<file path="src/rtl/safety_err_pkg.sv">
// Shared types and encodings for the safety error collector.
package safety_err_pkg;

  typedef enum logic [1:0] {
    IDLE  = 2'b00,
    ERROR = 2'b01,
    FATAL = 2'b10
  } state_e;

  localparam int CTR_W = 4;
  typedef logic [CTR_W-1:0] ctr_t;

  localparam logic [1:0] PAIR_ERR   = 2'b10;
  localparam logic [1:0] PAIR_CLEAN = 2'b01;

  function automatic ctr_t sat_inc(input ctr_t v);
    return (v == '1) ? v : v + ctr_t'(1);
  endfunction

endpackage

</file>
<file path="src/rtl/safety_err_filter.sv">
// Per-source front end: registers one dual-rail pair and qualifies it into
// a persistence-filtered set request and a sticky pair-fault flag.
module safety_err_filter
  import safety_err_pkg::*;
#(
  parameter int PERSIST = 2,
  parameter int DR_TOL  = 2
) (
  input  logic clk,
  input  logic rst_n,
  input  logic i_err,
  input  logic i_err_b,
  output logic set_o,
  output logic pair_fault_o
);

  localparam ctr_t PERSIST_C = ctr_t'(PERSIST);
  localparam ctr_t DR_TOL_C  = ctr_t'(DR_TOL);

  logic [1:0] pair_q, pair_d;
  ctr_t       pers_q, pers_d;
  ctr_t       dr_q, dr_d;
  logic       fault_q, fault_d;

  always_comb begin
    // NOTE: every always_comb output gets a default first so no path can infer a latch.
    pair_d = {i_err, i_err_b};
    pers_d = '0;
    dr_d   = '0;
    if (pair_q == PAIR_ERR)     pers_d = sat_inc(pers_q);
    if (pair_q[1] == pair_q[0]) dr_d   = sat_inc(dr_q);
    fault_d      = fault_q | (dr_d >= DR_TOL_C);
    // Set request is live on the edge the count reaches PERSIST.
    set_o        = (pers_d >= PERSIST_C);
    pair_fault_o = fault_d;
  end

  always_ff @(posedge clk or negedge rst_n) begin
    // NOTE: sequential state uses non-blocking assignments so all flops sample together.
    if (!rst_n) begin
      pair_q  <= PAIR_CLEAN;
      pers_q  <= '0;
      dr_q    <= '0;
      fault_q <= 1'b0;
    end else begin
      pair_q  <= pair_d;
      pers_q  <= pers_d;
      dr_q    <= dr_d;
      fault_q <= fault_d;
    end
  end

endmodule

</file>
<file path="src/rtl/safety_err_collector.sv">
// Safety error collector: sticky status, masked IRQ, IDLE/ERROR/FATAL FSM.
// Define SAFETY_ERR_COLLECTOR_CNT_EN to add the saturating error event counter.
module safety_err_collector
  import safety_err_pkg::*;
#(
  parameter int NUM_SRC = 4,
  parameter int PERSIST = 2,
  parameter int DR_TOL  = 2,
  parameter int CNT_W   = 8
) (
  input  logic               ACLK,
  input  logic               RESETN_ACLK,
  input  logic [NUM_SRC-1:0] I_ERR,
  input  logic [NUM_SRC-1:0] I_ERR_B,
  input  logic [NUM_SRC-1:0] I_MASK,
  input  logic               I_CLR,
  input  logic [NUM_SRC-1:0] I_CLR_SEL,
`ifdef SAFETY_ERR_COLLECTOR_CNT_EN
  input  logic               I_CNT_CLR,
  output logic [CNT_W-1:0]   O_ERR_CNT,
`endif
  output logic [NUM_SRC-1:0] O_ERR_STATUS,
  output logic               O_IRQ,
  output logic               O_FATAL,
  output logic               O_FATAL_B,
  output logic [1:0]         O_STATE
);

  logic [NUM_SRC-1:0] set_vec;
  logic [NUM_SRC-1:0] fault_vec;
  logic [NUM_SRC-1:0] status_q, status_d;
  logic               irq_q, irq_d;
  state_e             state_q;
  logic               fatal_q, fatal_b_q;

  for (genvar g = 0; g < NUM_SRC; g++) begin : g_src
    safety_err_filter #(
      .PERSIST (PERSIST),
      .DR_TOL  (DR_TOL)
    ) u_filter (
      .clk          (ACLK),
      .rst_n        (RESETN_ACLK),
      .i_err        (I_ERR[g]),
      .i_err_b      (I_ERR_B[g]),
      .set_o        (set_vec[g]),
      .pair_fault_o (fault_vec[g])
    );
  end

  // Set is OR-ed after the clear so a coincident set wins.
  always_comb begin
    status_d = (status_q & ~(I_CLR ? I_CLR_SEL : '0)) | set_vec;
    irq_d    = |(status_q & ~I_MASK);
  end

  always_ff @(posedge ACLK or negedge RESETN_ACLK) begin
    if (!RESETN_ACLK) begin
      status_q <= '0;
      irq_q    <= 1'b0;
    end else begin
      status_q <= status_d;
      irq_q    <= irq_d;
    end
  end

  // FSM follows the next-cycle status so state and status move on the same edge.
  always_ff @(posedge ACLK or negedge RESETN_ACLK) begin
    if (!RESETN_ACLK) begin
      state_q   <= IDLE;
      fatal_q   <= 1'b0;
      fatal_b_q <= 1'b1;
    end else begin
      case (state_q)
        IDLE, ERROR: begin
          if (|fault_vec) begin
            state_q   <= FATAL;
            fatal_q   <= 1'b1;
            fatal_b_q <= 1'b0;
          end else if (|status_d) begin
            state_q <= ERROR;
          end else begin
            state_q <= IDLE;
          end
        end
        FATAL: begin
          state_q   <= FATAL;
          fatal_q   <= 1'b1;
          fatal_b_q <= 1'b0;
        end
        default: begin
          state_q   <= IDLE;
          fatal_q   <= 1'b0;
          fatal_b_q <= 1'b1;
        end
      endcase
    end
  end

`ifdef SAFETY_ERR_COLLECTOR_CNT_EN
  logic [CNT_W-1:0] cnt_q, cnt_d;
  logic             rise;

  always_comb begin
    rise  = |(status_d & ~status_q);
    cnt_d = cnt_q;
    if (I_CNT_CLR)                cnt_d = '0;
    else if (rise && cnt_q != '1) cnt_d = cnt_q + CNT_W'(1);
  end

  always_ff @(posedge ACLK or negedge RESETN_ACLK) begin
    if (!RESETN_ACLK) cnt_q <= '0;
    else              cnt_q <= cnt_d;
  end

  assign O_ERR_CNT = cnt_q;
`endif

  assign O_ERR_STATUS = status_q;
  assign O_IRQ        = irq_q;
  assign O_FATAL      = fatal_q;
  assign O_FATAL_B    = fatal_b_q;
  assign O_STATE      = state_q;

endmodule

</file>
<file path="config.mk">
export PLATFORM = asap7
export DESIGN_NAME = safety_err_collector
export DESIGN_NICKNAME = d
export VERILOG_FILES = /design/src/rtl/safety_err_pkg.sv /design/src/rtl/safety_err_filter.sv /design/src/rtl/safety_err_collector.sv
export SDC_FILE = /design/constraint.sdc
export NUM_CORES = 1
export LEC_CHECK = 0
export BUFFER_PORTS_ARGS = -buffer_cell BUFx3_ASAP7_75t_R
export CAP_MARGIN = 20
export CORE_MARGIN = 1.5
export CORE_UTILIZATION = 25
export CORNER = BC
export DETAILED_ROUTE_END_ITERATION = 10
export GPL_TIMING_DRIVEN = 0
export PLACE_DENSITY = 0.43
export SETUP_SLACK_MARGIN = 15.0
export SLEW_MARGIN = 20
export SYNTH_ARGS = -nofsm -noshare
export SYNTH_HDL_FRONTEND = slang
export SYNTH_HIERARCHICAL = 1
export SYNTH_MINIMUM_KEEP_SIZE = 0
export SYNTH_SLANG_ARGS = --single-unit
</file>
<file path="constraint.sdc">
# times in ps, capacitances in fF
create_clock -name ACLK -period 280 [get_ports ACLK]
set_input_delay 56 -clock ACLK [delete_from_list [all_inputs] [get_ports ACLK]]
set_output_delay 56 -clock ACLK [all_outputs]
set_load 0.5 [all_outputs]
</file>
# == Yosys cells after proc, flatten, opt, wreduce, memory -nomap -nowiden ==
# Cells that the tools add are included.
# op_classes
muxes,24
n_reduce_logical,5
bitwise_logic,9
order_cmp,8
shifts,0
div_mod_pow,0
n_addsub,8
n_eq_ne,19
multipliers,0
# ops
operator,n
4-bit 2-to-1 mux,17
"4-bit by 1-bit adder with 4-bit output, second input constant",8
"4-bit == test, second input constant",8
"4-bit by 2-bit >= comparator with 1-bit output, second input constant",8
4-bit OR reduction,3
"2-bit == test, second input constant",5
4-bit bitwise AND,2
4-bit NOT,2
1-bit == test,4
1-bit bitwise OR,4
4-bit bitwise OR,1
1-bit one-hot mux with 2 select lines,2
2-bit one-hot mux with 2 select lines,1
1-bit 2-to-1 mux,3
"2-bit by 1-bit == test with 1-bit output, second input constant",1
2-bit zero test,1
2-bit 2-to-1 mux,1
"2-bit != test, second input constant",1
2-bit OR reduction,1
# word_totals
latch_bits,0
reg_bits,53
memories,0
out_inout_bits,9
ram_bits,0
rom_bits,0
input_bits,19
wordCells,94

# == Logic depth before layout (Yosys ltp) ==
# Gate-level depths: netlist (run 1).
# logic_depth
ltp_word,9
mapped_depth,6
mapped_depth_nobuf,5

# == Modules after synthesis ==
# Netlist (run 1), hierarchy kept.
# modules_own_cells
module,cells_each,instances,seq_area_each_um2,area_each_um2
safety_err_filter (g_src[1].u_filter ...),51,3,4.170,7.932
safety_err_filter (g_src[0].u_filter),48,1,4.170,7.844
safety_err_collector,39,1,3.412,6.022

# == Worst setup path after synthesis (run 1) ==
# Ideal clock, no wire load.
# synth_path
path_type,flip-flop to flip-flop
start,register g_src[3].u_filter.pair_q[0]
end,register state_q[0] (netlist: O_STATE[0])
t_required_ps,265.3
n_path_buf,0
synth_period_minus_slack_ps,163.6
t_arrival_ps,148.9
setup_ps,14.7
stages_incl_launch_ff,6
path_slack_ps,116.4
cell_sequence,DFFASRHQNx1 XOR2x2 OAI21x1 OR4x1 NOR2x2 OA21x2
# synth_via
elab_cells_between_ends,13
cone_classes,order compare (2); eq/ne (2); mux (5); bitwise (2); reduce/logical (2)
# synth_rtl
element,line,source
from (decl),safety_err_filter.sv:20,"logic [1:0] pair_q, pair_d;"
from (signal assigned),safety_err_filter.sv:46,pair_q <= pair_d;
1-bit == test,safety_err_filter.sv:31,if (pair_q[1] == pair_q[0]) dr_d = sat_inc(dr_q);
4-bit 2-to-1 mux,safety_err_filter.sv:31,
4-bit by 2-bit >= comparator with 1-bit output,safety_err_filter.sv:32,fault_d = fault_q | (dr_d >= DR_TOL_C);
1-bit bitwise OR,safety_err_filter.sv:32,
net fault_vec[3],safety_err_collector.sv:30,logic [NUM_SRC-1:0] fault_vec;
4-bit OR reduction,safety_err_collector.sv:75,if (|fault_vec) begin
2-bit 2-to-1 mux,safety_err_collector.sv:75,
2-bit one-hot mux with 2 select lines,safety_err_collector.sv:73,case (state_q)
to (signal assigned),safety_err_collector.sv:76,state_q <= FATAL;
to (signal assigned),safety_err_collector.sv:80,state_q <= ERROR;
to (signal assigned),safety_err_collector.sv:82,state_q <= IDLE;
to (decl),safety_err_collector.sv:33,state_e state_q;
# The timed path passes the listed nets, and every way through them passes these cells.
# A chain may end at the register's enable or synchronous reset.

# == Worst setup path in the final report (run 1) ==
# layout_path
start,register status_q[0] (netlist: O_ERR_STATUS[0])
end,output port O_ERR_STATUS[0]
# layout_rtl
element,line,source
from (decl),safety_err_collector.sv:31,"logic [NUM_SRC-1:0] status_q, status_d;"
from (signal assigned),safety_err_collector.sv:61,status_q <= status_d;
to (decl),safety_err_collector.sv:22,"output logic [NUM_SRC-1:0] O_ERR_STATUS,"
# No word-level cell between the ends.

==> results of run 1 <==
## per-layer routing
metal / GRT usage, % / share of wire [%]
M7: 0 / 0
M6: 0 / 0
M5: 1.69 / 4.8
M4: 1.35 / 4.5
M3: 6.67 / 49
M2: 7.59 / 42
## power groups by stage
stage	Clock, mW	Combinational [mW]	Sequential [mW]
global placement	0	0.118	0.240
CTS	0.160	0.119	0.233
finish	0.153	0.117	0.233
detailed placement	0	0.118	0.240
floorplan	0	0.0910	0.238
global route	0.166	0.124	0.234
## metrics by stage
step,std cells,power [mW],cell area (um^2)
floorplan,288,0.329,39.8
global placement,405,0.358,44.7
detailed placement,405,0.358,44.7
CTS,412,0.512,45.5
global route,412,0.525,45.5
finish,412,0.503,45.5
## cells in the mapped netlist, drive strengths merged
| master | instances |
|---|---|
| AOI21 | 14 |
| XOR2 | 4 |
| AOI22 | 1 |
| OA211 | 1 |
| AND2 | 3 |
| OR2 | 4 |
| AND3 | 14 |
| BUF | 15 |
| AO221 | 1 |
| OA21 | 8 |
| OR3 | 23 |
| AO22 | 1 |
| AND4 | 9 |
| OR4 | 11 |
| OAI22 | 1 |
| TIEHI | 5 |
| NAND2 | 11 |
| XNOR2 | 4 |
| INV | 32 |
| DFFASRHQN | 53 |
| AOI211 | 1 |
| OAI21 | 12 |
| NOR2 | 12 |
## sequential cells by signal (all words and copies together), names as in the netlist
register                count
O_IRQ                       1
g_src.u_filter/fault_q      4
O_ERR_STATUS                4
O_FATAL                     1
g_src.u_filter/dr_q        16
O_STATE                     2
O_FATAL_B                   1
g_src.u_filter/pair_q       8
g_src.u_filter/pers_q      16
## kinds of logic after synthesis
logic type	Yosys count	share of synthesized area [%]
buffers and inverters	47	8.48
AOI/OAI and AO/OA	40	12.5
xor gates and xnor gates	8	3.41
and+or+nand+nor	87	21.6
other	5	0.581
DFF	53	53.3
## path summary, 6_finish.rpt
check	cells after the start	endpoint	slack, ps
max	2	O_ERR_STATUS[0]	100
min	1	g_src[0].u_filter/pair_q[1]	6
min reg2reg	1	g_src[1].u_filter/fault_q	35
min in group asynchronous	1	g_src[1].u_filter/pers_q[2]	29
max reg2reg	5	O_FATAL_B	106
max in group asynchronous	1	g_src[3].u_filter/pair_q[0]	198
## area by class of cell
type                       instances  area (um^2)
multi-input combinational        135         14.2
timing repair buffer              27         2.36
tap                               90         2.62
inverter                          32         1.47
clock buffer                       7        0.758
sequential                        53         20.1
buffer                            15         1.72
fill                             722          103
tie                               53         2.32
## worst max-delay path: stages (launching register included)
cell and delay (ps):
DFFASRHQNx1 55, INVx1 11, BUFx3 13
==> results.yml, run 1 <==
synth:
  ys_ff_latch: 53
  syn_avg_cell_area_um2: 0.157
  synth_cell_types: 32
  netlist.area_leader.share_pct: 53.3
  yosys_warnings: 36
  synth_area_leaders: "DFFASRHQNx1, OR3x1, AOI21x1"
  synth_largest_area_cell: "DFFASRHQNx1"
  synth_area_um2: 37.7
  yosysSeqAreaShare_pct: 53.3
  synthCells: 240
route:
  first_pass_iters: 2
  routedWlPerCell_um: 1.51
  drtIter0Drc: 62
  wl_m4_um: 28
  num_vias: 2278
  wl_um: 622
  final_antenna_net_count: 0
  drcViolationCount: 0
  wirelength_m2_um: 259
  wl_m3_um: 303
  viasPerCell: 5.53
clock_network:
  clock_sinks: 53
  cts_setup_buffers: 0
  cts_tree: "built"
  path_clk_slew_ps: 23
  insertion_delay_ps: 46
  h-tree-depth: 2
  cts.repair.resized: 0
  clockBufferDepth: 2
  hold_buffers: 0
  cts_made_buffers: 5
  cts_root_buf: "BUFx4"
pwr:
  intPower_mw: 0.341
  swShare_pct: 32.3
  max-vdd-ir-drop_uv: 3100
  pwr-share-clk_pct: 30.4
  p_switching_mw: 0.163
  leakage_nw: 21.5
  seqPwrFrac_pct: 46.3
  power.density_nw_per_um2: 11100
  share_comb_of_total_power_pct: 23.3
global_route:
  grt_pass1_wl_um: 1030
  grt_usage_pct: 3.52
  gr-total-overflow: 0
  grt_pass1_vias: 2116
  grt_max_degree: 54
outcome:
  status: "complete, no violations"
floorplanning:
  die_x_um: 15.3
  coreArea_um2: 149
  dieArea_um2: 233
  rows: 45
  start_util_pct: 25.3
  io_pins: 28
  die_h_um: 15.3
timing:
  holdWs_ps: 5.57
  fmax_mhz: 5550
  hold_viol: 0
  slew_headroom_pct: 60.7
  final.setup.worst_slack_ps: 99.8
  rsz0062_at_grt: "false"
  setup_viol: 0
  timing.setup.tns_ps: 0
  worstMarginPinSlew_ps: 126
  post-route-min-period_ps: 180
  final_max_slew_viol_count: 0
  period_share_pct: 64.4
  skew_ps: 3.59
critical_path:
  worstPathMaxFanout: 3
  cp-startpoint: "O_ERR_STATUS[0]"
  end_kind: "output pin"
  crit_type: "register to output pin"
  cp.arrival_ps: 124
  required_ps: 224
  critPathLaunchType: "register"
  r2r_start: "g_src[3].u_filter/pair_q[0]"
place:
  dpl.hpwl_um: 445
  gp_congestion: 0.511
  io_buffers: 27
  pre_cts_ws_ps: 109
final_layout:
  layout-drive-gt1-share_pct: 27.6
  final_cell_mix: "DFFASRHQNx1, TIEHIx1, BUFx3"
  areaGrowthSynthToFinish_pct: 20.8
  final_util_pct: 30.6
  diodes: 0
  fin_nets: 341
flow_run:
  maxCapViolations: 0
hold_path:
  hp-class: "input port to register"
  min_from: "I_ERR[0]"
No activity file was read; power rests on OpenSTA's default activity.
==> inputs of run 2 (changes only) <==
==> constraint.sdc (replaced) <==
# times in ps, capacitances in fF
create_clock -name ACLK -period 190 [get_ports ACLK]
set_input_delay 38 -clock ACLK [delete_from_list [all_inputs] [get_ports ACLK]]
set_output_delay 38 -clock ACLK [all_outputs]
set_load 0.5 [all_outputs]
==> results.yml, run 2 (synthesis results as in run 1) <==
final_layout:
  reg_top3: "g_src.u_filter/dr_q x16, g_src.u_filter/pers_q x16, g_src.u_filter/pair_q x8"
  final_cell_mix: "DFFASRHQNx1, TIEHIx1, BUFx3"
  layout-drive-gt1-share_pct: 33.2
  diodes: 0
  fin_nets: 368
  areaGrowthSynthToFinish_pct: 26.6
floorplanning:
  rows: 45
  dieArea_um2: 233
  start_util_pct: 25.3
  die_h_um: 15.3
  die_x_um: 15.3
  coreArea_um2: 149
  io_pins: 28
critical_path:
  required_ps: 222
  critPathLaunchType: "register"
  slowest_delay_ps: 56
  crit_slowest_cell: "DFFASRHQNx1"
  cp_top_family: "flip-flops"
  crit_chain: "XOR2x2, OAI21x1, OR4x1, NOR2x2, AO22x2"
  end_kind: "register"
  reg2reg_depth: 5
  worstPathMaxFanout: 4
  r2r-end: "O_FATAL_B"
  regToRegSetupSlack_ps: 20
  crit_buf_inv: 0
  crit_type: "register to register"
  cp.arrival_ps: 202
  r2r_start: "g_src[0].u_filter/pair_q[0]"
place:
  gp_congestion: 0.511
  io_buffers: 27
  dpl.hpwl_um: 445
pwr:
  max-vdd-ir-drop_uv: 4560
  leakage_nw: 23.4
  power.density_nw_per_um2: 15900
  total_power_mw: 0.758
clock_network:
  cts_made_buffers: 5
  insertion_delay_ps: 46
  h-tree-depth: 2
  cts_tree: "built"
  clock_sinks: 53
  clockBufferDepth: 2
  cts_root_buf: "BUFx4"
  path_clk_slew_ps: 23
route:
  drtIter0Drc: 54
  routedWlPerCell_um: 1.44
  drcViolationCount: 0
  num_vias: 2390
  final_antenna_net_count: 0
  first_pass_iters: 2
  wl_um: 631
  viasPerCell: 5.44
hold_path:
  holdPathEnd: "O_IRQ"
  hold_depth: 3
  hp-class: "input port to register"
  min_from: "I_MASK[3]"
timing:
  slew_headroom_pct: 60.9
  worstMarginPinSlew_ps: 125
  skew_ps: 3.63
  hold_viol: 0
  holdWs_ps: 8.68
  post-route-min-period_ps: 170
  period_share_pct: 89.4
  rsz0062_at_grt: "false"
  setup_viol: 0
  fmax_mhz: 5890
  timing.setup.tns_ps: 0
  final_max_slew_viol_count: 0
global_route:
  gr-total-overflow: 0
  grt_pass1_vias: 2167
  grt_usage_pct: 3.53
  grt_max_degree: 54
  grt_pass1_wl_um: 1040
flow_run:
  maxCapViolations: 0
outcome:
  status: "complete, no violations"
run 2: cell count changes in the layout (fill, tap and decap cells not counted), sizes merged:
cell,before,now
BUF,49,76
run 2: worst max path at each step:
stage	startpoint	endpoint	slack, ps	depth (start not counted)
finish	g_src[0].u_filter/pair_q[0]	O_FATAL_B	20	5
global route	g_src[3].u_filter/dr_q[1]	O_FATAL_B	17	6
CTS	g_src[3].u_filter/pair_q[0]	O_FATAL_B	15	5
detailed placement	g_src[3].u_filter/pair_q[0]	O_STATE[0]	19	5
global placement	g_src[2].u_filter/dr_q[2]	O_STATE[0]	20	5
floorplan	g_src[3].u_filter/pair_q[0]	O_STATE[0]	26	5
run 2: worst reg2reg max path: stages (launching register included):
cell and delay [ps]:
DFFASRHQNx1 56, XOR2x2 33, OAI21x1 9, OR4x1 30, NOR2x2 12, AO22x2 16
run 2: power breakdown:
| group | leakage, nW | switching, mW | internal [mW] |
|---|---|---|---|
| sequential | 5.82 | 0.0213 | 0.320 |
| clock | 0.576 | 0.131 | 0.0941 |
| combinational | 17.0 | 0.0906 | 0.101 |
run 2: area by class of cell:
cell class	instances	area [um^2]
sequential	53	20.1
tie	53	2.32
buffer	15	1.72
fill	725	101
inverter	32	1.47
tap	90	2.62
multi-input combinational	135	14.2
timing repair buffer	54	4.55
clock buffer	7	0.758
run 2: metal layers:
layer / GRT usage [%] / routed length, um / vias up
M4: 1.39 / 31 / 28
M1: - / - / 955
M6: 0 / 0 / 0
M7: 0 / 0 / -
M3: 6.72 / 309 / 61
M5: 1.67 / 31 / 0
M2: 7.59 / 259 / 1346
run 2: timing repair:
action	in CTS	in global routing
gates resized for setup	0	0
hold buffers	13	3
endpoints found under the hold margin	8	3
setup buffers	0	11
setup endpoints to repair	0	2
run 2: per-stage QoR:
stage	cell area [um^2]	cells	setup WS, ps	utilization [%]
2_1_floorplan	39.8	288	26.4	-
3_3_place_gp	44.7	405	19.7	30.0
3_5_place_dp	44.7	405	19.3	30.0
4_1_cts	46.5	425	15.4	31.2
5_1_grt	47.7	439	16.7	32.0
6_report	47.7	439	20.1	32.0
==> inputs of run 3 (changes only) <==
==> constraint.sdc (replaced) <==
# times in ps, capacitances in fF
create_clock -name ACLK -period 220 [get_ports ACLK]
set_input_delay 44 -clock ACLK [delete_from_list [all_inputs] [get_ports ACLK]]
set_output_delay 44 -clock ACLK [all_outputs]
set_load 0.5 [all_outputs]
==> results.yml, run 3 (synthesis results as in run 1) <==
global_route:
  grt_max_degree: 54
  grt_usage_pct: 3.52
  grt_pass1_wl_um: 1030
  gr-total-overflow: 0
  grt_pass1_vias: 2154
critical_path:
  cp.arrival_ps: 206
  critPathLaunchType: "register"
  end_kind: "register"
  crit_type: "register to register"
  required_ps: 252
  worstPathMaxFanout: 4
clock_network:
  path_clk_slew_ps: 23
  cts_root_buf: "BUFx4"
  cts.repair.resized: 0
  cts_made_buffers: 5
  cts_setup_buffers: 0
  cts_tree: "built"
  clock_sinks: 53
  h-tree-depth: 2
  insertion_delay_ps: 46
  clockBufferDepth: 2
route:
  wl_m4_um: 29
  wl_m3_um: 304
  drcViolationCount: 0
  wl_um: 624
  routed.top_layer: "M5"
  routedWlPerCell_um: 1.49
  wirelength_m2_um: 260
  drtIter0Drc: 67
  num_vias: 2312
  viasPerCell: 5.50
  final_antenna_net_count: 0
  first_pass_iters: 2
final_layout:
  final_cells: 420
  fin_nets: 349
  layout-drive-gt1-share_pct: 29.4
  final_cell_mix: "DFFASRHQNx1, TIEHIx1, BUFx3"
  diodes: 0
  areaGrowthSynthToFinish_pct: 22.4
  fillers: 719
  reg_top3: "g_src.u_filter/dr_q x16, g_src.u_filter/pers_q x16, g_src.u_filter/pair_q x8"
timing:
  slew_headroom_pct: 60.7
  setup_viol: 0
  period_share_pct: 79.3
  post-route-min-period_ps: 174
  worstMarginPinSlew_ps: 126
  fmax_mhz: 5730
  skew_ps: 3.57
  hold_viol: 0
  timing.setup.tns_ps: 0
  final.setup.worst_slack_ps: 45.5
  rsz0062_at_grt: "false"
  holdWs_ps: 5.94
  final_max_slew_viol_count: 0
pwr:
  max-vdd-ir-drop_uv: 3950
  leakage_nw: 21.8
  total_power_mw: 0.644
  power.density_nw_per_um2: 14000
floorplanning:
  io_pins: 28
  coreArea_um2: 149
  die_x_um: 15.3
  start_util_pct: 25.3
  die_h_um: 15.3
  rows: 45
  dieArea_um2: 233
place:
  gp_congestion: 0.511
  pre_cts_ws_ps: 49.3
  io_buffers: 27
  dpl.hpwl_um: 445
  placed_cells: 405
flow_run:
  maxCapViolations: 0
outcome:
  status: "complete, no violations"
hold_path:
  hp-class: "input port to register"
-- run 3: changes by cell type in the layout (fill, tap and decap cells not counted) --
cell,delta
BUFx3,-10
BUFx2,-8
BUFx6f,-1
-- run 3: worst paths after layout --
check | to | slack, ps | depth (start not counted) | from
min in group asynchronous | g_src[1].u_filter/pers_q[2] | 17 | 1 | RESETN_ACLK
max in group asynchronous | g_src[3].u_filter/pair_q[0] | 150 | 1 | RESETN_ACLK
worst min-delay path | g_src[0].u_filter/pair_q[1] | 6 | 2 | I_ERR[0]
worst max-delay path | O_FATAL_B | 46 | 5 | g_src[3].u_filter/pair_q[0]
worst min register to register | g_src[1].u_filter/fault_q | 35 | 1 | g_src[1].u_filter/fault_q
worst max register to register | O_FATAL_B | 46 | 5 | g_src[3].u_filter/pair_q[0]
-- run 3: layout make-up --
| class | instances | area [um^2] | share of cell area, % |
|---|---|---|---|
| Buffer | 15 | 1.72 | 3.73 |
| Clock buffer | 7 | 0.758 | 1.65 |
| Inverter | 32 | 1.47 | 3.20 |
| Multi-Input combinational cell | 135 | 14.2 | 30.7 |
| Sequential cell | 53 | 20.1 | 43.6 |
| Tap cell | 90 | 2.62 | 5.69 |
| Tie cell | 53 | 2.32 | 5.03 |
| Timing Repair Buffer | 35 | 2.95 | 6.39 |
-- run 3: through the flow --
| stage | cell area, um^2 | utilization (%) |
|---|---|---|
| floorplan | 39.8 | - |
| global placement | 44.7 | 30.0 |
| detailed placement | 44.7 | 30.0 |
| CTS | 46.1 | 30.9 |
| global route | 46.1 | 30.9 |
| finish | 46.1 | 30.9 |
-- run 3: where the power goes --
group | switching [mW] | internal [mW] | leakage, nW
clock | 0.114 | 0.0813 | 0.576
combinational | 0.0742 | 0.0783 | 15.4
sequential | 0.0202 | 0.277 | 5.82
total | 0.208 | 0.436 | 21.8
-- run 3: layer usage --
metal / vias to the layer above / global-route usage [%]
M1: 917 / -
M2: 1304 / 7.56
M3: 63 / 6.69
M4: 28 / 1.39
M5: 0 / 1.67
M6: 0 / 0
M7: - / 0
-- run 3: worst max-delay path, stage by stage, from the launching register on --
cell         delay (ps)
DFFASRHQNx1          55
XOR2x2               32
OAI21x1              10
OR4x1                33
NOR2x2               14
AO22x2               17
-- run 3: what timing repair did --
action	CTS	global route
setup endpoints to repair	0	0
hold buffers	8	0
endpoints found under the hold margin	8	0
